$ cat src/rtl/instr_sequencer.sv
// Q-cycle sequencer and instruction decoder for the PIC16-style core.
// Steps each instruction through Q_CYCLES phases. The second-to-last phase
// (EXEC) drives ALU/register-file controls, the last phase (COMMIT) drives
// PC, stack and instruction-register controls. Also tracks return-stack
// depth, pending interrupts and flags undecodable opcodes.
module instr_sequencer #(
  parameter int Q_CYCLES    = 4,
  parameter int INSTR_W     = 14,
  parameter int STACK_DEPTH = 8
) (
  input  logic                             clk,
  input  logic                             rst,
  input  logic [INSTR_W-1:0]               instr_current,
  input  logic                             stall,
  input  logic                             irq_req,
  input  logic                             gie,
  input  logic                             bit_test_res,
  input  logic                             status_z,
  output logic [$clog2(Q_CYCLES)-1:0]      q_count,
  output logic [3:0]                       alu_op,
  output logic                             alu_sel_l,
  output logic                             alu_status_wr_en,
  output logic                             f_wr_en,
  output logic                             w_wr_en,
  output logic                             instr_rd_en,
  output logic                             instr_flush,
  output logic                             pc_incr_en,
  output logic                             pc_j_en,
  output logic                             pc_j_and_push_en,
  output logic                             pc_j_by_pop_en,
  output logic                             pc_irq_vec_sel,
  output logic                             irq_ack,
  output logic                             gie_clr,
  output logic                             gie_set,
  output logic                             illegal_op,
  output logic [$clog2(STACK_DEPTH+1)-1:0] stack_depth,
  output logic                             stack_ovf,
  output logic                             stack_unf
);
  localparam int QW = $clog2(Q_CYCLES);
  localparam int DW = $clog2(STACK_DEPTH+1);
  localparam logic [QW-1:0] Q_EXEC   = QW'(Q_CYCLES-2);
  localparam logic [QW-1:0] Q_COMMIT = QW'(Q_CYCLES-1);
  localparam logic [DW-1:0] D_MAX    = DW'(STACK_DEPTH);

  // ALU operation codes; BIT covers bcf/bsf/btfsc/btfss (ALU reads instr[11:10])
  localparam logic [3:0] ALU_NOP = 4'd0,  ALU_ADD = 4'd1,  ALU_SUB = 4'd2,  ALU_AND = 4'd3;
  localparam logic [3:0] ALU_IOR = 4'd4,  ALU_XOR = 4'd5,  ALU_COM = 4'd6,  ALU_INC = 4'd7;
  localparam logic [3:0] ALU_DEC = 4'd8,  ALU_RRF = 4'd9,  ALU_RLF = 4'd10, ALU_SWAP = 4'd11;
  localparam logic [3:0] ALU_PASSLF = 4'd12, ALU_PASSW = 4'd13, ALU_CLR = 4'd14, ALU_BIT = 4'd15;

  typedef enum logic [2:0] {CK_NORMAL, CK_SKIP, CK_GOTO, CK_CALL, CK_RET, CK_RETFIE} commit_kind_t;

  logic [13:0]  op;
  logic [3:0]   d_op;
  logic         d_sel, d_st, d_f, d_w, d_skip_cond, d_illegal;
  commit_kind_t d_kind;
  logic         irq_pend;
  logic         exec_ph, commit_ph;

  assign op        = instr_current[13:0];
  assign exec_ph   = !rst && !stall && (q_count == Q_EXEC);
  assign commit_ph = !rst && !stall && (q_count == Q_COMMIT);

  // Phase counter: wraps after COMMIT, frozen while stalled
  always_ff @(posedge clk or posedge rst) begin
    if (rst)                     q_count <= '0;
    else if (!stall) q_count <= (q_count == Q_COMMIT) ? '0 : q_count + QW'(1);
  end

  // Opcode decode into EXEC controls and commit class
  always_comb begin
    d_op = ALU_NOP; d_sel = 1'b0; d_st = 1'b0; d_f = 1'b0; d_w = 1'b0;
    d_skip_cond = 1'b0; d_illegal = 1'b0; d_kind = CK_NORMAL;
    unique case (op[13:12])
      2'b00: begin
        d_f = op[7];
        d_w = ~op[7];
        case (op[11:8])
          4'h0: if (op[7]) d_op = ALU_PASSW;
                else begin
                  d_f = 1'b0; d_w = 1'b0;
                  case (op[6:0])
                    7'h08: d_kind = CK_RET;
                    7'h09: d_kind = CK_RETFIE;
                    7'h00, 7'h20, 7'h40, 7'h60, 7'h63, 7'h64: ; // nop, sleep, clrwdt
                    default: d_illegal = 1'b1;
                  endcase
                end
          4'h1: begin d_op = ALU_CLR;    d_st = 1'b1; end
          4'h2: begin d_op = ALU_SUB;    d_st = 1'b1; end
          4'h3: begin d_op = ALU_DEC;    d_st = 1'b1; end
          4'h4: begin d_op = ALU_IOR;    d_st = 1'b1; end
          4'h5: begin d_op = ALU_AND;    d_st = 1'b1; end
          4'h6: begin d_op = ALU_XOR;    d_st = 1'b1; end
          4'h7: begin d_op = ALU_ADD;    d_st = 1'b1; end
          4'h8: begin d_op = ALU_PASSLF; d_st = 1'b1; end
          4'h9: begin d_op = ALU_COM;    d_st = 1'b1; end
          4'hA: begin d_op = ALU_INC;    d_st = 1'b1; end
          4'hB: begin d_op = ALU_DEC;    d_st = 1'b1; d_kind = CK_SKIP; d_skip_cond = status_z; end
          4'hC: begin d_op = ALU_RRF;    d_st = 1'b1; end
          4'hD: begin d_op = ALU_RLF;    d_st = 1'b1; end
          4'hE: d_op = ALU_SWAP;
          default: begin d_op = ALU_INC; d_st = 1'b1; d_kind = CK_SKIP; d_skip_cond = status_z; end
        endcase
      end
      2'b01: begin
        d_op = ALU_BIT;
        if (!op[11]) d_f = 1'b1;
        else begin d_kind = CK_SKIP; d_skip_cond = bit_test_res; end
      end
      2'b10: d_kind = op[11] ? CK_GOTO : CK_CALL;
      default: begin
        d_sel = 1'b1;
        d_w   = 1'b1;
        case (op[11:8])
          4'h0, 4'h1, 4'h2, 4'h3: d_op = ALU_PASSLF;
          4'h4, 4'h5, 4'h6, 4'h7: begin d_op = ALU_PASSLF; d_kind = CK_RET; end
          4'h8: begin d_op = ALU_IOR; d_st = 1'b1; end
          4'h9: begin d_op = ALU_AND; d_st = 1'b1; end
          4'hA: begin d_op = ALU_XOR; d_st = 1'b1; end
          4'hB: begin d_sel = 1'b0; d_w = 1'b0; d_illegal = 1'b1; end
          4'hC, 4'hD: begin d_op = ALU_SUB; d_st = 1'b1; end
          default:    begin d_op = ALU_ADD; d_st = 1'b1; end
        endcase
      end
    endcase
  end

  // Phase-gated strobes; an interrupt replaces a normal commit
  always_comb begin
    alu_op = ALU_NOP; alu_sel_l = 1'b0; alu_status_wr_en = 1'b0; f_wr_en = 1'b0; w_wr_en = 1'b0;
    instr_rd_en = 1'b0; instr_flush = 1'b0; pc_incr_en = 1'b0; pc_j_en = 1'b0;
    pc_j_and_push_en = 1'b0; pc_j_by_pop_en = 1'b0; pc_irq_vec_sel = 1'b0;
    irq_ack = 1'b0; gie_clr = 1'b0; gie_set = 1'b0; illegal_op = 1'b0;
    if (exec_ph) begin
      alu_op = d_op; alu_sel_l = d_sel; alu_status_wr_en = d_st; f_wr_en = d_f; w_wr_en = d_w;
    end
    if (commit_ph) begin
      illegal_op = d_illegal;
      case (d_kind)
        CK_NORMAL:
          if (irq_pend) begin
            pc_j_and_push_en = 1'b1; pc_irq_vec_sel = 1'b1; instr_flush = 1'b1;
            gie_clr = 1'b1; irq_ack = 1'b1;
          end else begin
            instr_rd_en = 1'b1; pc_incr_en = 1'b1;
          end
        CK_SKIP: begin
          pc_incr_en = 1'b1;
          if (d_skip_cond) instr_flush = 1'b1;
          else             instr_rd_en = 1'b1;
        end
        CK_GOTO: begin pc_j_en = 1'b1; instr_flush = 1'b1; end
        CK_CALL: begin pc_j_and_push_en = 1'b1; instr_flush = 1'b1; end
        CK_RET:  begin pc_j_by_pop_en = 1'b1; instr_flush = 1'b1; end
        default: begin pc_j_by_pop_en = 1'b1; instr_flush = 1'b1; gie_set = 1'b1; end
      endcase
    end
  end

  // Interrupt pending latch and saturating stack-depth tracker with sticky errors
  always_ff @(posedge clk or posedge rst) begin
    if (rst) begin
      irq_pend    <= 1'b0;
      stack_depth <= '0;
      stack_ovf   <= 1'b0;
      stack_unf   <= 1'b0;
    end else begin
      if (irq_ack)             irq_pend <= 1'b0;
      else if (irq_req && gie) irq_pend <= 1'b1;
      if (pc_j_and_push_en) begin
        if (stack_depth == D_MAX) stack_ovf   <= 1'b1;
        else                      stack_depth <= stack_depth + DW'(1);
      end
      if (pc_j_by_pop_en) begin
        if (stack_depth == '0) stack_unf   <= 1'b1;
        else                   stack_depth <= stack_depth - DW'(1);
      end
    end
  end
endmodule

$ cat config.mk
export PLATFORM = asap7
export DESIGN_NAME = instr_sequencer
export DESIGN_NICKNAME = d
export VERILOG_FILES = /design/src/rtl/instr_sequencer.sv
export SDC_FILE = /design/constraint.sdc
export NUM_CORES = 1
export LEC_CHECK = 0
export BUFFER_PORTS_ARGS = -buffer_cell BUFx4_ASAP7_75t_R
export CORE_UTILIZATION = 40
export CORNER = WC
export CTS_BUF_LIST = BUFx4_ASAP7_75t_R
export CTS_CLUSTER_DIAMETER = 8
export DETAILED_ROUTE_END_ITERATION = 16
export HOLD_SLACK_MARGIN = 8.0
export PLACE_DENSITY = 0.67
export SYNTH_ARGS = -nofsm -noshare
export SYNTH_HDL_FRONTEND = slang
export SYNTH_SLANG_ARGS = --single-unit
export TNS_END_PERCENT = 20
$ cat constraint.sdc
# times in ps, capacitances in fF
create_clock -name clk -period 510 [get_ports clk]
set_input_delay 102 -clock clk [delete_from_list [all_inputs] [get_ports clk]]
set_output_delay 102 -clock clk [all_outputs]
set_load 0.5 [all_outputs]
$ cat asap7_excerpts/config.mk
# Some lines of asap7/config.mk
# The design's config.mk overrides what is set with ?=.
export DONT_USE_CELLS          = *x1p*_ASAP7* *xp*_ASAP7*
export DONT_USE_CELLS          += SDF* ICG*
export IO_PLACER_H             ?= M4
export IO_PLACER_V             ?= M5
export MIN_ROUTING_LAYER       ?= M2
export MIN_CLK_ROUTING_LAYER   ?= M4
export MAX_ROUTING_LAYER       ?= M7
$ cat asap7_excerpts/tech.lef
# Some lines of asap7/lef/asap7_tech_1x_201209.lef
LAYER M2
  TYPE ROUTING ;
  DIRECTION HORIZONTAL ;
  WIDTH 0.018 ;
  PITCH 0.045 0.036 ;
END M2
LAYER M3
  TYPE ROUTING ;
  DIRECTION VERTICAL ;
  PITCH 0.036 ;
  WIDTH 0.018 ;
END M3
LAYER M4
  TYPE ROUTING ;
  DIRECTION HORIZONTAL ;
  PITCH 0.048 ;
  WIDTH 0.024 ;
END M4
LAYER M5
  TYPE ROUTING ;
  DIRECTION VERTICAL ;
  PITCH 0.048 ;
  WIDTH 0.024 ;
END M5
LAYER M6
  TYPE ROUTING ;
  DIRECTION HORIZONTAL ;
  PITCH 0.064 ;
  WIDTH 0.032 ;
END M6
LAYER M7
  TYPE ROUTING ;
  DIRECTION VERTICAL ;
  PITCH 0.064 ;
  WIDTH 0.032 ;
  TYPE ROUTING ;
  DIRECTION VERTICAL ;
END M7
# Some lines of asap7/lef/asap7sc7p5t_28_R_1x_220121a.lef
SITE asap7sc7p5t
  CLASS CORE ;
  SIZE 0.054 BY 0.270 ;
END asap7sc7p5t
$ cat asap7_excerpts/setRC.tcl
# Some lines of asap7/setRC.tcl
# kohm/um and fF/um, for estimates until the routed wires are extracted.
set_layer_rc -layer M2 -resistance 4.62311E-02 -capacitance 1.84542E-01
set_layer_rc -layer M3 -resistance 3.63251E-02 -capacitance 1.53955E-01
set_layer_rc -layer M4 -resistance 2.03083E-02 -capacitance 1.89434E-01
set_layer_rc -layer M5 -resistance 1.93005E-02 -capacitance 1.71593E-01
set_layer_rc -layer M6 -resistance 1.18619E-02 -capacitance 1.76146E-01
set_layer_rc -layer M7 -resistance 1.25311E-02 -capacitance 1.47030E-01
set_wire_rc -signal -resistance 3.23151E-02 -capacitance 1.73323E-01
set_wire_rc -clock -resistance 5.13971E-02 -capacitance 1.44549E-01
$ cat asap7_excerpts/cells.lib
/* Excerpt of the cell library that the flow read, with its values unchanged. It holds, for a
   selection of cell families, the type with the most total area after synthesis of the first run.
   It also covers part of the worst setup path after layout of the first run. Delay tables are given
   for some arcs of that path. All files have the units and conditions of the first. Everything else
   is left out. */
/* asap7/lib/NLDM/asap7sc7p5t_INVBUF_RVT_SS_nldm_220122.lib.gz */
library (asap7sc7p5t_INVBUF_RVT_SS_nldm_211120) {
  delay_model : table_lookup;
  capacitive_load_unit (1,ff);
  leakage_power_unit : "1pW";
  time_unit : "1ps";
  voltage_unit : "1V";
  nom_temperature : 100;
  nom_voltage : 0.63;
  operating_conditions (PVT_0P63V_100C) {
    process : 1;
    temperature : 100;
    voltage : 0.63;
  }
  lu_table_template (delay_template_7x7_x1) {
    variable_1 : input_net_transition;
    variable_2 : total_output_net_capacitance;
  }
  cell (BUFx2_ASAP7_75t_R) {
    area : 0.0729;
    leakage_power () {
      value : 1885.9;
    }
    pin (Y) {
      direction : output;
      function : "A";
      max_capacitance : 92.16;
    }
    pin (A) {
      direction : input;
      capacitance : 0.5065;
      rise_capacitance : 0.5065;
      fall_capacitance : 0.506375;
    }
  }
  cell (BUFx4_ASAP7_75t_R) {
    area : 0.10206;
    pin (Y) {
      direction : output;
      function : "A";
      max_capacitance : 184.32;
      timing () {
        related_pin : "A";
        timing_sense : positive_unate;
        timing_type : combinational;
        cell_fall (delay_template_7x7_x1) {
          index_1 ("5, 10, 20, 40, 80, 160, 320");
          index_2 ("2.88, 5.76, 11.52, 23.04, 46.08, 92.16, 184.32");
          values ( \
            "39.754, 45.3062, 54.242, 69.6961, 98.4042, 154.572, 266.457", \
            "41.3493, 46.899, 55.8737, 71.2988, 99.9874, 156.179, 268.107", \
            "44.8485, 50.4083, 59.4001, 74.8202, 103.532, 159.745, 271.653", \
            "52.3152, 57.8161, 66.8055, 82.2616, 110.973, 167.198, 279.097", \
            "66.2139, 71.813, 80.8017, 96.1431, 124.639, 180.904, 293.059", \
            "86.3026, 92.5362, 102.195, 118.1, 146.905, 202.523, 314.259", \
            "112.779, 119.771, 130.383, 147.168, 176.588, 232.386, 343.491" \
          );
        }
      }
    }
    pin (A) {
      direction : input;
      capacitance : 0.511385;
      rise_capacitance : 0.511385;
      fall_capacitance : 0.510635;
    }
  }
  cell (INVx4_ASAP7_75t_R) {
    area : 0.08748;
    pin (Y) {
      direction : output;
      function : "!A";
      max_capacitance : 184.32;
      timing () {
        related_pin : "A";
        timing_sense : negative_unate;
        timing_type : combinational;
        cell_fall (delay_template_7x7_x1) {
          index_1 ("5, 10, 20, 40, 80, 160, 320");
          index_2 ("2.88, 5.76, 11.52, 23.04, 46.08, 92.16, 184.32");
          values ( \
            "7.70976, 11.2413, 18.2451, 32.2159, 60.1782, 116.112, 227.898", \
            "9.56496, 13.1347, 20.1504, 34.0861, 62.0793, 117.882, 229.699", \
            "12.7485, 16.8706, 24.0388, 38.1007, 66.0984, 121.776, 233.512", \
            "17.1784, 22.9865, 31.6428, 45.6489, 73.6816, 129.7, 241.129", \
            "23.169, 31.2518, 43.417, 60.9618, 89.1489, 144.35, 255.389", \
            "31.1597, 42.3885, 59.3723, 84.2743, 119.596, 175.844, 287.706", \
            "41.7039, 57.6585, 81.3109, 115.935, 165.69, 236.954, 350.07" \
          );
        }
      }
    }
    pin (A) {
      direction : input;
      capacitance : 2.17094;
      rise_capacitance : 2.17094;
      fall_capacitance : 2.16903;
    }
  }
}
/* asap7/lib/NLDM/asap7sc7p5t_OA_RVT_SS_nldm_211120.lib.gz */
library (asap7sc7p5t_OA_RVT_SS_nldm_211120) {
  cell (OA21x2_ASAP7_75t_R) {
    area : 0.10206;
    leakage_power () {
      value : 2495.68;
    }
    pin (Y) {
      direction : output;
      function : "(A1 * B) + (A2 * B)";
      max_capacitance : 92.16;
    }
    pin (A1) {
      direction : input;
      capacitance : 0.513005;
      rise_capacitance : 0.508331;
      fall_capacitance : 0.513005;
    }
    pin (A2) {
      direction : input;
      capacitance : 0.542924;
      rise_capacitance : 0.542924;
      fall_capacitance : 0.542145;
    }
    pin (B) {
      direction : input;
      capacitance : 0.531608;
      rise_capacitance : 0.531608;
      fall_capacitance : 0.525547;
    }
  }
}
/* asap7/lib/NLDM/asap7sc7p5t_SEQ_RVT_SS_nldm_220123.lib */
library (asap7sc7p5t_SEQ_RVT_SS_nldm_220123) {
  cell (DFFASRHQNx1_ASAP7_75t_R) {
    area : 0.37908;
    leakage_power () {
      value : 4004.39;
    }
    pin (QN) {
      direction : output;
      function : "IQN";
      max_capacitance : 46.08;
    }
    pin (CLK) {
      direction : input;
      capacitance : 0.433982;
      rise_capacitance : 0.433982;
      fall_capacitance : 0.433396;
    }
    pin (D) {
      direction : input;
      capacitance : 0.527811;
      rise_capacitance : 0.527811;
      fall_capacitance : 0.521693;
    }
    pin (RESETN) {
      direction : input;
      capacitance : 0.704025;
      rise_capacitance : 0.704025;
      fall_capacitance : 0.701066;
    }
    pin (SETN) {
      direction : input;
      capacitance : 1.02641;
      rise_capacitance : 1.02641;
      fall_capacitance : 1.0259;
    }
    ff (IQN,IQNN) {
      clear : "!SETN";
      clocked_on : "CLK";
      next_state : "!D";
      preset : "!RESETN";
    }
  }
}
/* asap7/lib/NLDM/asap7sc7p5t_SIMPLE_RVT_SS_nldm_211120.lib.gz */
library (asap7sc7p5t_SIMPLE_RVT_SS_nldm_211120) {
  lu_table_template (delay_template_7x7_x1) {
    variable_1 : input_net_transition;
    variable_2 : total_output_net_capacitance;
  }
  cell (AND2x2_ASAP7_75t_R) {
    area : 0.08748;
    leakage_power () {
      value : 2258.46;
    }
    pin (Y) {
      direction : output;
      function : "(A * B)";
      max_capacitance : 92.16;
    }
    pin (A) {
      direction : input;
      capacitance : 0.447496;
      rise_capacitance : 0.447496;
      fall_capacitance : 0.437154;
    }
    pin (B) {
      direction : input;
      capacitance : 0.490388;
      rise_capacitance : 0.489888;
      fall_capacitance : 0.490388;
    }
  }
  cell (NOR2x1_ASAP7_75t_R) {
    area : 0.08748;
    leakage_power () {
      value : 1352.53;
    }
    pin (Y) {
      direction : output;
      function : "(!A * !B)";
      max_capacitance : 46.08;
    }
    pin (A) {
      direction : input;
      capacitance : 0.940205;
      rise_capacitance : 0.913092;
      fall_capacitance : 0.940205;
    }
    pin (B) {
      direction : input;
      capacitance : 0.955654;
      rise_capacitance : 0.955654;
      fall_capacitance : 0.953931;
    }
  }
  cell (NOR3x1_ASAP7_75t_R) {
    area : 0.16038;
    pin (Y) {
      direction : output;
      function : "(!A * !B * !C)";
      max_capacitance : 46.08;
      timing () {
        related_pin : "C";
        timing_sense : negative_unate;
        timing_type : combinational;
        cell_rise (delay_template_7x7_x1) {
          index_1 ("5, 10, 20, 40, 80, 160, 320");
          index_2 ("0.72, 1.44, 2.88, 5.76, 11.52, 23.04, 46.08");
          values ( \
            "17.6935, 22.3491, 31.6033, 50.0337, 86.8369, 160.413, 307.543", \
            "19.291, 23.9833, 33.2645, 51.721, 88.5205, 162.103, 309.235", \
            "21.8803, 26.598, 35.8702, 54.3567, 91.1768, 164.773, 311.922", \
            "25.4765, 30.6285, 40.1419, 58.655, 95.5173, 169.114, 316.261", \
            "29.5072, 35.5174, 46.3672, 66.1259, 103.062, 176.718, 323.691", \
            "32.914, 40.4881, 53.5476, 76.5994, 116.661, 190.343, 337.635", \
            "32.8221, 43.1688, 60.5393, 88.7532, 135.946, 217.884, 365.64" \
          );
        }
      }
    }
    pin (A) {
      direction : input;
      capacitance : 1.23665;
      rise_capacitance : 1.23665;
      fall_capacitance : 1.23195;
    }
    pin (B) {
      direction : input;
      capacitance : 1.19875;
      rise_capacitance : 1.16281;
      fall_capacitance : 1.19875;
    }
    pin (C) {
      direction : input;
      capacitance : 1.15363;
      rise_capacitance : 1.11065;
      fall_capacitance : 1.15363;
    }
  }
}
# Use of the excerpt's cells after synthesis of the first run
# synth_cells_by_type
cell_type	count	area_um2
DFFASRHQNx1	9	3.412
NOR2x1	14	1.225
BUFx2	15	1.094
AND2x2	12	1.050
OA21x2	10	1.021
NOR3x1	1	0.160
INVx4	1	0.087
other types (24)	104	9.783
total	166	17.831

# Worst setup path after layout of the first run, arc by arc
# Loads are pin plus wire capacitance. Wire resistance can move a delay away from a plain table lookup.
# layout_path_start
path_kind	input to output
port_arrival_ps	102.0
# layout_arcs
cell_type	arc	edge_in_out	input_wire_delay_ps	input_slew_ps	load_fF	cell_delay_ps
BUFx12f	A->Y	fall->fall	0.1	0.4	1.17	19.2
OR4x1	D->Y	fall->fall	0.1	8.6	1.96	67.5
NOR3x1	C->Y	fall->rise	0.2	35.9	2.58	37.2
AO31x2	A2->Y	rise->rise	0.2	49.2	1.65	41.5
AO221x1	A2->Y	rise->rise	0.1	21.8	0.83	42.7
AO21x2	A1->Y	rise->rise	0.1	22.6	3.12	40.2
INVx4	A->Y	rise->fall	0.3	30.6	1.75	13.1
BUFx4	A->Y	fall->fall	0.1	12.1	0.75	38.0
# layout_capture
arrival_time_ps	402.6
required_time_ps	408.0
setup_slack_ps	5.4

==> out/qor.yml, run 1 <==
status:
  outcome: "finished, final reports clean"
power_and_ir_drop:
  pwr-share-comb: 0.530
  powerDensity_nw_per_um2: 4190
  p_switching_mw: 0.0387
  ir_worst_vdd_mv: 0.927
  power_frac_clock: 0.157
  seq_power_share: 0.313
  power.leakage_nw: 366
  p_int_mw: 0.0693
  p_sw_frac: 0.357
floorplanning:
  die_h_um: 8.68
  die_w_um: 8.68
  die-area_um2: 75.3
  ioPinCount: 48
  coreArea_um2: 43.0
  core.rowCount: 24
  initial_utilization: 0.414
worst_setup_path:
  worstPathArrival_ps: 403
  crit_fanout: 3
  critPathKind: "in2out"
  required_ps: 408
  endpoint_kind: "output pin"
  cp-start-kind: "input port"
layout:
  stdcell_count: 278
  final_area_um2: 25.9
  antenna-diode-count: 0
  nNetsFinal: 252
  syn_to_final_growth_pct: 45.1
  drive_gt1_frac: 0.500
drt:
  drtIter0Drc: 23
  drc: 0
  via_count: 1711
  wire_per_inst_um: 1.64
  routed_wl_um: 455
  vias_per_cell: 6.15
  drt-pass1-iter-count: 3
  ant_nets: 0
sta:
  fin_ws_ps: 5.38
  period_minus_slack_ps: 505
  finalSetupViolCount: 0
  tightest_slew_ps: 139
  post-route-period-util: 0.989
  rsz0062_at_grt: "true"
  finalHoldViolCount: 0
  clock.fmax_ghz: 1.98
  skew_ps: 2.73
  report.final.slew_viol_count: 0
  slew_headroom: 0.565
  tns_ps: 0
global_route:
  grt_max_degree: 12
  grt-ovfl-total: 0
  grt_pass1_wl_um: 738
  grt_pass1_vias: 1681
  grt.total_usage: 0.0736
place:
  dpl.hpwl_um: 379
  portBuffers: 47
  detailedPlace.worstSlack_ps: -22.0
  finalWeightedCongestion: 0.504
  placed_area_um2: 24.7
  place_inst: 273
clock_network:
  cts_max_level: 1
  clock_latency_ps: 68
  cts_sinks: 9
  clk_pin_slew_ps: 23
  numCtsBuffers: 3
  cts_root_buf: "BUFx4"
  clk_path_buf_depth: 2
  cts_tree: "done"
synth:
  synth_area_leader_cell: "DFFASRHQNx1"
  yosys_warnings: 1
  synth_flop_cell: "DFFASRHQNx1"
  synth_seq_cells: 9
  synth_seq_area_share: 0.191
  synth.distinct_cells: 31
  syn_inst: 166
  synth.cell_area_um2: 17.8
  synth_commonest_cells: "INVx1 (22), BUFx2 (15), NOR2x1 (14)"
  netlist_top_cells_area: "DFFASRHQNx1 (19%), NOR2x1 (6.9%), BUFx2 (6.1%)"
  synth_top_area_share: 0.191
  avgSynthCellArea_um2: 0.107
  synth-async-reset-ratio: 1.00
  yosysMostFrequentCell: "INVx1"
hold_path:
  hp-class: "in2async"
flow_run:
  maxCapViolCount: 0
[repair_timing]
action	CTS	global route
setup buffers	1	0
pin swaps	10	7
gates resized for setup	16	11
setup endpoints to repair	10	9
hold buffers	0	0
[cell type report]
cell class	instances	area (um^2)
fillers	272	17.2
multi-input cells	116	12.1
repair buffers	69	7.04
flip-flops and latches	9	3.41
well taps	48	1.40
inverters	23	1.08
clock buffers	4	0.408
tie cells	9	0.394
[power groups by stage]
stage	clock network, mW	logic (mW)	registers [mW]
3_3_place_gp	0	0.0536	0.0343
6_report	0.0170	0.0575	0.0339
2_1_floorplan	0	0.0418	0.0276
3_5_place_dp	0	0.0544	0.0346
4_1_cts	0.0169	0.0568	0.0338
5_1_grt	0.0177	0.0605	0.0345
[worst max-delay path, cell delays in order]
cell,delay [ps]
BUFx12f,19
OR4x1,67
NOR3x1,37
AO31x2,41
AO221x1,43
AO21x2,40
INVx4,13
BUFx4,38
[metal layers]
layer  wire length [um]  track usage  up-vias  part of all wire
M7                    0            0        -                 0
M6                    0            0        0                 0
M5                   23       0.0271        0             0.051
M4                   41       0.0243       26             0.090
M3                  230        0.154      102              0.51
M2                  160        0.151      894              0.35
M1                    -            -      689                 -
[path summary, 6_finish.rpt]
kind	from	end	slack, ps	cells past startpoint
worst max-delay path	instr_current[4]	pc_j_and_push_en	5	8
worst min-delay path	rst	stack_depth[1]$_DFF_PP0_	76	2
worst max register to register	q_count[0]$_DFFE_PP0N_	stack_depth[2]$_DFF_PP0_	127	6
worst min register to register	stack_ovf$_DFFE_PP0P_	stack_ovf$_DFFE_PP0P_	100	2
max in group asynchronous	rst	stack_ovf$_DFFE_PP0P_	405	2
min in group clk	gie	irq_pend$_DFFE_PP0P_	77	3
[kinds of logic after synthesis]
logic type / synth area share
other: 0.00245
AND/OR/NAND/NOR: 0.345
flip-flops: 0.191
XOR/XNOR: 0.0360
AO/OA/AOI/OAI: 0.292
buffers and inverters: 0.133
[flip-flops by register name (all words and copies together) (netlist names)]
register	flops
stack_depth	4
q_count	2
irq_pend	1
stack_ovf	1
stack_unf	1
[placed cells by master (no fill, tap or decap), types with 2 or more instances in the layout]
cell type | netlist | routed
AND2x2 | 12 | 10
AND2x4 | 1 | 3
AND3x1 | 11 | 10
AND4x1 | 4 | 4
AO21x1 | 10 | 10
AO221x1 | 2 | 2
AO22x1 | 2 | 2
AO31x2 | 2 | 2
AO32x1 | 5 | 5
AOI21x1 | 4 | 4
BUFx2 | 15 | 17
BUFx3 | 1 | 3
BUFx4 | 0 | 40
BUFx4f | 0 | 5
BUFx6f | 1 | 7
DFFASRHQNx1 | 9 | 9
INVx1 | 22 | 20
INVx2 | 0 | 2
NAND2x1 | 6 | 6
NOR2x1 | 14 | 14
OA211x2 | 6 | 6
OA21x2 | 10 | 10
OAI21x1 | 2 | 2
OR2x2 | 2 | 2
OR3x1 | 10 | 10
OR4x1 | 5 | 5
TIEHIx1 | 1 | 9
XNOR2x2 | 3 | 3
[per-stage QoR]
step	util	hold WS [ps]	power (mW)
after floorplan	-	96.0	0.0694
after global placement	0.574	98.9	0.0879
after detailed placement	0.574	101	0.0890
after CTS	0.593	76.8	0.108
after global routing	0.601	77.3	0.113
final	0.601	76.0	0.108
(Power assumes the default switching activity.)
==> run 2, diff against run 1 <==
- BUFFER_PORTS_ARGS: -buffer_cell BUFx4_ASAP7_75t_R -> -buffer_cell BUFx2_ASAP7_75t_R
==> run 2 against run 1 <==
Worst hold slack got worse by 13 ps; final cell count decreased by 1.4%; utilization decreased by 4.4 points; via count decreased by 2.3%; setup slack got worse by 2.0 ps; largest power group unchanged; routed wire length decreased by 14%; global-route usage decreased by 1.0 points; highest routed layer unchanged; flip-flop and latch count unchanged; sequential power about the same; critical path depth unchanged; clock power decreased by 3%; combinational power decreased by 14%.
==> out/qor.yml, run 2 (same netlist as run 1, synthesis figures left out) <==
drt:
  via_count: 1672  # was 1711
  drtIter0Drc: 33  # was 23
  wire_per_inst_um: 1.43  # was 1.64 um
  wl_m4_um: 38  # was 41 um
  maxUsedRoutingLayer: "M5"  # unchanged
  routed_wl_um: 393  # was 455 um
  drc: 0  # unchanged
  dr_wl_m3_um: 185  # was 230 um
  drt-pass1-iter-count: 2  # was 3
  ant_nets: 0  # unchanged
  vias_per_cell: 6.10  # was 6.15
  m2_length_um: 153  # was 160 um
sta:
  post-route-period-util: 0.993  # was 0.989
  clock.fmax_ghz: 1.97  # was 1.98 GHz
  report.final.slew_viol_count: 0  # unchanged
  finalHoldViolCount: 0  # unchanged
  finalSetupViolCount: 0  # unchanged
  skew_ps: 2.96  # was 2.73 ps
  rsz0062_at_grt: "true"  # unchanged
  fin_ws_ps: 3.36  # was 5.38 ps
  slew_headroom: 0.561  # was 0.565
  tightest_slew_ps: 141  # was 139 ps
  period_minus_slack_ps: 507  # was 505 ps
layout:
  regArea_um2: 3.41  # unchanged
  reg.largest.list: "stack_depth: 4 flops, q_count: 2 flops"  # unchanged
  fin_util: 0.557  # was 0.601
  layout_commonest_cell: "BUFx2"  # was BUFx4
  final_area_um2: 24.0  # was 25.9 um^2
  largest_register_ffs: 4  # unchanged
  largest_register: "stack_depth"  # unchanged
  fillerInstances: 269  # was 272
  syn_to_final_growth_pct: 34.5  # was 45.1%
  mostFrequentLayoutCells: "BUFx2 (56), INVx1 (22), NOR2x1 (14), AND2x2 (12)"  # was BUFx4 (40), INVx1 (20), BUFx2 (17), NOR2x1 (14)
  multi_input_area_um2: 12.0  # was 12.1 um^2
  nNetsFinal: 248  # was 252
  antenna-diode-count: 0  # unchanged
  drive_gt1_frac: 0.482  # was 0.500
worst_setup_path:
  endpoint_kind: "output pin"  # unchanged
  worstPathArrival_ps: 405  # was 403 ps
  slowest_delay_ps: 67  # about the same
  reg2reg_depth: 6  # unchanged
  crit_chain: "BUFx2, OR4x1, NOR3x1, AO31x2, NAND2x1, OA211x2, AND2x2, BUFx3"  # was BUFx12f, OR4x1, NOR3x1, AO31x2, AO221x1, AO21x2, INVx4, BUFx4
  critical_path.top_delay_family: "simple AND/OR/NAND/NOR gates"  # was compound AO/OA/AOI/OAI gates
  rr_endpoint: "stack_depth[1]$_DFF_PP0_"  # was stack_depth[2]$_DFF_PP0_
  critical_path.slowest_cell: "OR4x1"  # unchanged
  cp-start-kind: "input port"  # unchanged
  r2r_setup_slack_ps: 132  # was 127 ps
  reg2reg_from: "q_count[0]$_DFFE_PP0N_"  # unchanged
  cp.buffers_inverters: 2  # was 3
  required_ps: 408  # about the same
  crit_fanout: 3  # unchanged
  critPathKind: "in2out"  # unchanged
floorplanning:
  die_w_um: 8.68  # unchanged
  initial_utilization: 0.414  # unchanged
  ioPinCount: 48  # unchanged
  die_h_um: 8.68  # unchanged
  core.rowCount: 24  # unchanged
  coreArea_um2: 43.0  # unchanged
  die-area_um2: 75.3  # unchanged
global_route:
  grt_max_degree: 12  # unchanged
  grt_pass1_vias: 1547  # was 1681
  grt_pass1_wl_um: 641  # was 738 um
  grt.total_usage: 0.0634  # was 0.0736
  grt-ovfl-total: 0  # unchanged
place:
  detailedPlace.worstSlack_ps: -2.58  # was -22.0 ps
  dpl.hpwl_um: 326  # was 379 um
  finalWeightedCongestion: 0.506  # was 0.504
  portBuffers: 47  # unchanged
  placed_area_um2: 23.0  # was 24.7 um^2
clock_network:
  ctsHoldBuffers: 0  # unchanged
  clock_latency_ps: 67  # was 68 ps
  clk_pin_slew_ps: 22  # was 23 ps
  clk_path_buf_depth: 2  # unchanged
  cts_sinks: 9  # unchanged
  cts_tree: "done"  # unchanged
  cts_max_level: 1  # unchanged
  numCtsBuffers: 3  # unchanged
  cts_root_buf: "BUFx4"  # unchanged
status:
  outcome: "finished, final reports clean"  # unchanged
power_and_ir_drop:
  power.leakage_nw: 294  # was 366 nW
  p_total_mw: 0.100  # was 0.108 mW
  ir_worst_vdd_mv: 0.981  # was 0.927 mV
  powerDensity_nw_per_um2: 4170  # was 4190 nW/um^2
hold_path:
  hp-class: "in2async"  # unchanged
flow_run:
  maxCapViolCount: 0  # unchanged
[run 2: changes by cell type in the layout (fill, tap and decap cells not counted)]
cell | previous run | this run
INVx2 | 2 | 0
BUFx4f | 5 | 1
BUFx4 | 40 | 4
AND2x4 | 3 | 1
BUFx2 | 17 | 56
BUFx12f | 1 | 2
BUFx6f | 7 | 1
AND2x2 | 10 | 12
INVx1 | 20 | 22
BUFx3 | 3 | 5
[run 2: through the flow]
stage	cells	hold WS, ps	TNS, ps
4_1_cts	274	64.0	-2.71
6_report	274	62.9	0
3_3_place_gp	269	98.3	0
5_1_grt	274	66.0	-6.41
3_5_place_dp	269	99.5	-2.58
2_1_floorplan	174	96.0	0
[run 2: power by group]
| group | switching [mW] | internal [mW] | total [mW] |
|---|---|---|---|
| logic | 0.0205 | 0.0289 | 0.0497 |
| registers | 0.0107 | 0.0231 | 0.0338 |
| clock network | 0.00561 | 0.0109 | 0.0165 |
| total | 0.0368 | 0.0629 | 0.100 |
[run 2: area by class of cell]
cell class	instances	area share
multi-input cells	116	0.501
repair buffers	65	0.221
flip-flops and latches	9	0.142
well taps	48	0.0584
inverters	23	0.0438
clock buffers	4	0.0170
tie cells	9	0.0164
[run 2: worst max path at each step]
stage / cells after the start / end / start / slack [ps]
final: 8 / instr_rd_en / instr_current[5] / 3
after floorplan: 7 / instr_rd_en / instr_current[12] / 21
after global routing: 8 / instr_rd_en / instr_current[8] / -6
after CTS: 8 / instr_rd_en / instr_current[9] / -3
after global placement: 8 / instr_rd_en / instr_current[9] / 0.1
after detailed placement: 8 / instr_rd_en / instr_current[9] / -3
[run 2: repair_timing]
action	in CTS	in global routing
hold endpoints to repair	0	0
endpoints found under the setup margin	2	9
pin swaps	0	7
gates resized for setup	0	16
setup buffers	1	0
[run 2: metal layers]
layer | GRT usage | up-vias
M6 | 0 | 0
M3 | 0.119 | 112
M2 | 0.141 | 854
M5 | 0.0255 | 0
M4 | 0.0243 | 25
M1 | - | 681
M7 | 0 | -
==> run 3, diff against run 2 <==
- PLACE_DENSITY: 0.67 -> 0.76
==> run 3 against run 2 <==
The run now ends with setup timing unresolved; via count is 1.2% higher; final cell count up 0.36%; final area fell by 1.9%; utilization down 1.1 points; routed wire length is 2.8% lower; non-clock buffer count increased by 1; combinational power decreased by 2%; clock skew is 0.15 ps lower; largest power group unchanged.
==> out/qor.yml, run 3 (same netlist as run 1, synthesis figures left out) <==
status:
  outcome: "complete, but fails checks"  # was finished, final reports clean
  violations: "setup timing"
floorplanning:
  die_h_um: 8.68  # unchanged
  coreArea_um2: 43.0  # unchanged
  die-area_um2: 75.3  # unchanged
  core.rowCount: 24  # unchanged
  initial_utilization: 0.414  # unchanged
  ioPinCount: 48  # unchanged
  die_w_um: 8.68  # unchanged
power_and_ir_drop:
  p_total_mw: 0.0993  # was 0.100 mW
  powerDensity_nw_per_um2: 4220  # was 4170 nW/um^2
  ir_worst_vdd_mv: 0.944  # was 0.981 mV
  power.leakage_nw: 282  # was 294 nW
worst_setup_path:
  critPathKind: "in2out"  # unchanged
  reg2reg_from: "q_count[0]$_DFFE_PP0N_"  # unchanged
  cp-start-kind: "input port"  # unchanged
  endpoint_kind: "output pin"  # unchanged
  crit_fanout: 4  # was 3
  worstPathArrival_ps: 410  # was 405 ps
  required_ps: 408  # about the same
  critPathLaunch: "instr_current[8]"  # was instr_current[5]
place:
  placed_area_um2: 22.9  # was 23.0 um^2
  portBuffers: 47  # unchanged
  place_inst: 269  # unchanged
  dpl.hpwl_um: 332  # was 326 um
  finalWeightedCongestion: 0.503  # was 0.506
layout:
  antenna-diode-count: 0  # unchanged
  syn_to_final_growth_pct: 32.0  # was 34.5%
  largest_register: "stack_depth"  # unchanged
  mostFrequentLayoutCells: "BUFx2 (64), INVx1 (21), NOR2x1 (14), AND2x2 (12)"  # was BUFx2 (56), INVx1 (22), NOR2x1 (14), AND2x2 (12)
  nNetsFinal: 249  # was 248
  layout_commonest_cell: "BUFx2"  # unchanged
  largest_register_ffs: 4  # unchanged
  reg.largest.list: "stack_depth: 4 flops, q_count: 2 flops"  # unchanged
  fillerInstances: 255  # was 269
  final_area_um2: 23.5  # was 24.0 um^2
  regArea_um2: 3.41  # unchanged
  stdcell_count: 275  # was 274
  multi_input_area_um2: 12.0  # unchanged
  drive_gt1_frac: 0.489  # was 0.482
clock_network:
  numCtsBuffers: 3  # unchanged
  cts_tree: "done"  # unchanged
  clk_path_buf_depth: 2  # unchanged
  cts_root_buf: "BUFx4"  # unchanged
  cts_max_level: 1  # unchanged
  clock_latency_ps: 67  # about the same
  cts_sinks: 9  # unchanged
  clk_pin_slew_ps: 22  # about the same
sta:
  skew_ps: 2.80  # was 2.96 ps
  slew_headroom: 0.565  # was 0.561
  rsz0062_at_grt: "true"  # unchanged
  finalSetupViolCount: 1  # was 0
  finalHoldViolCount: 0  # unchanged
  fin_ws_ps: -2.02  # was 3.36 ps
  post-route-period-util: 1.00  # was 0.993
  tightest_slew_ps: 139  # was 141 ps
  report.final.slew_viol_count: 0  # unchanged
  clock.fmax_ghz: 1.95  # was 1.97 GHz
  timing.hold.ws_ps: 64.2  # was 62.9 ps
  period_minus_slack_ps: 512  # was 507 ps
drt:
  ant_nets: 0  # unchanged
  wl_m4_um: 49  # was 38 um
  drt-pass1-iter-count: 2  # unchanged
  drtIter0Drc: 26  # was 33
  m2_length_um: 129  # was 153 um
  via_count: 1692  # was 1672
  routed_wl_um: 382  # was 393 um
  vias_per_cell: 6.15  # was 6.10
  wire_per_inst_um: 1.39  # was 1.43 um
  dr_wl_m3_um: 188  # was 185 um
  drc: 0  # unchanged
global_route:
  grt_pass1_vias: 1574  # was 1547
  grt.total_usage: 0.0644  # was 0.0634
  grt_max_degree: 12  # unchanged
  grt_pass1_wl_um: 658  # was 641 um
  grt-ovfl-total: 0  # unchanged
hold_path:
  hp-start: "gie"
  hp-class: "in2reg"  # was in2async
flow_run:
  maxCapViolCount: 0  # unchanged
run 3: power by group:
group          internal [mW]  switching, mW
clock network         0.0109        0.00573
logic                 0.0280         0.0206
registers             0.0231         0.0107
total                 0.0620         0.0370
run 3: what timing repair did:
item | 4_1_cts | 5_1_grt
pin swaps | 0 | 4
gates resized for setup | 0 | 2
setup buffers | 1 | 1
setup endpoints to repair | 2 | 9
hold buffers | 0 | 0
run 3: final timing paths:
kind	endpoint	cells past startpoint	slack, ps
min reg2reg	stack_ovf$_DFFE_PP0P_	2	99
max reg2reg	stack_depth[2]$_DFF_PP0_	6	129
min	irq_pend$_DFFE_PP0P_	3	64
min in group asynchronous	stack_depth[2]$_DFF_PP0_	2	64
max	instr_rd_en	8	-2
max in group asynchronous	stack_depth[0]$_DFF_PP0_	2	415
run 3: per-stage QoR:
stage	utilization	setup WS [ps]	setup TNS [ps]
2_1_floorplan	-	21.4	0
3_3_place_gp	0.533	-0.143	-0.143
3_5_place_dp	0.533	-3.20	-3.20
4_1_cts	0.544	-3.92	-3.92
5_1_grt	0.547	-10.2	-26.4
6_report	0.547	-2.02	-2.02
run 3: routing by layer:
| metal | part of all wire | global-route usage | vias up |
|---|---|---|---|
| M7 | 0 | 0 | - |
| M6 | 0 | 0 | 0 |
| M5 | 0.037 | 0.0209 | 0 |
| M4 | 0.13 | 0.0276 | 24 |
| M3 | 0.49 | 0.129 | 122 |
| M2 | 0.34 | 0.136 | 863 |
| M1 | - | - | 683 |
run 3: cell type report:
type | count | share of cell area
Clock buffer | 4 | 0.0173
Inverter | 23 | 0.0452
Multi-Input combinational cell | 116 | 0.511
Sequential cell | 9 | 0.145
Tap cell | 48 | 0.0595
Tie cell | 9 | 0.0167
Timing Repair Buffer | 66 | 0.206
run 3: worst max-delay path, stage by stage:
cell     delay, ps
BUFx2           29
OR4x1           66
NOR2x1          38
AO31x2          40
NAND2x1         16
OA211x2         57
AND2x2          33
BUFx2           28
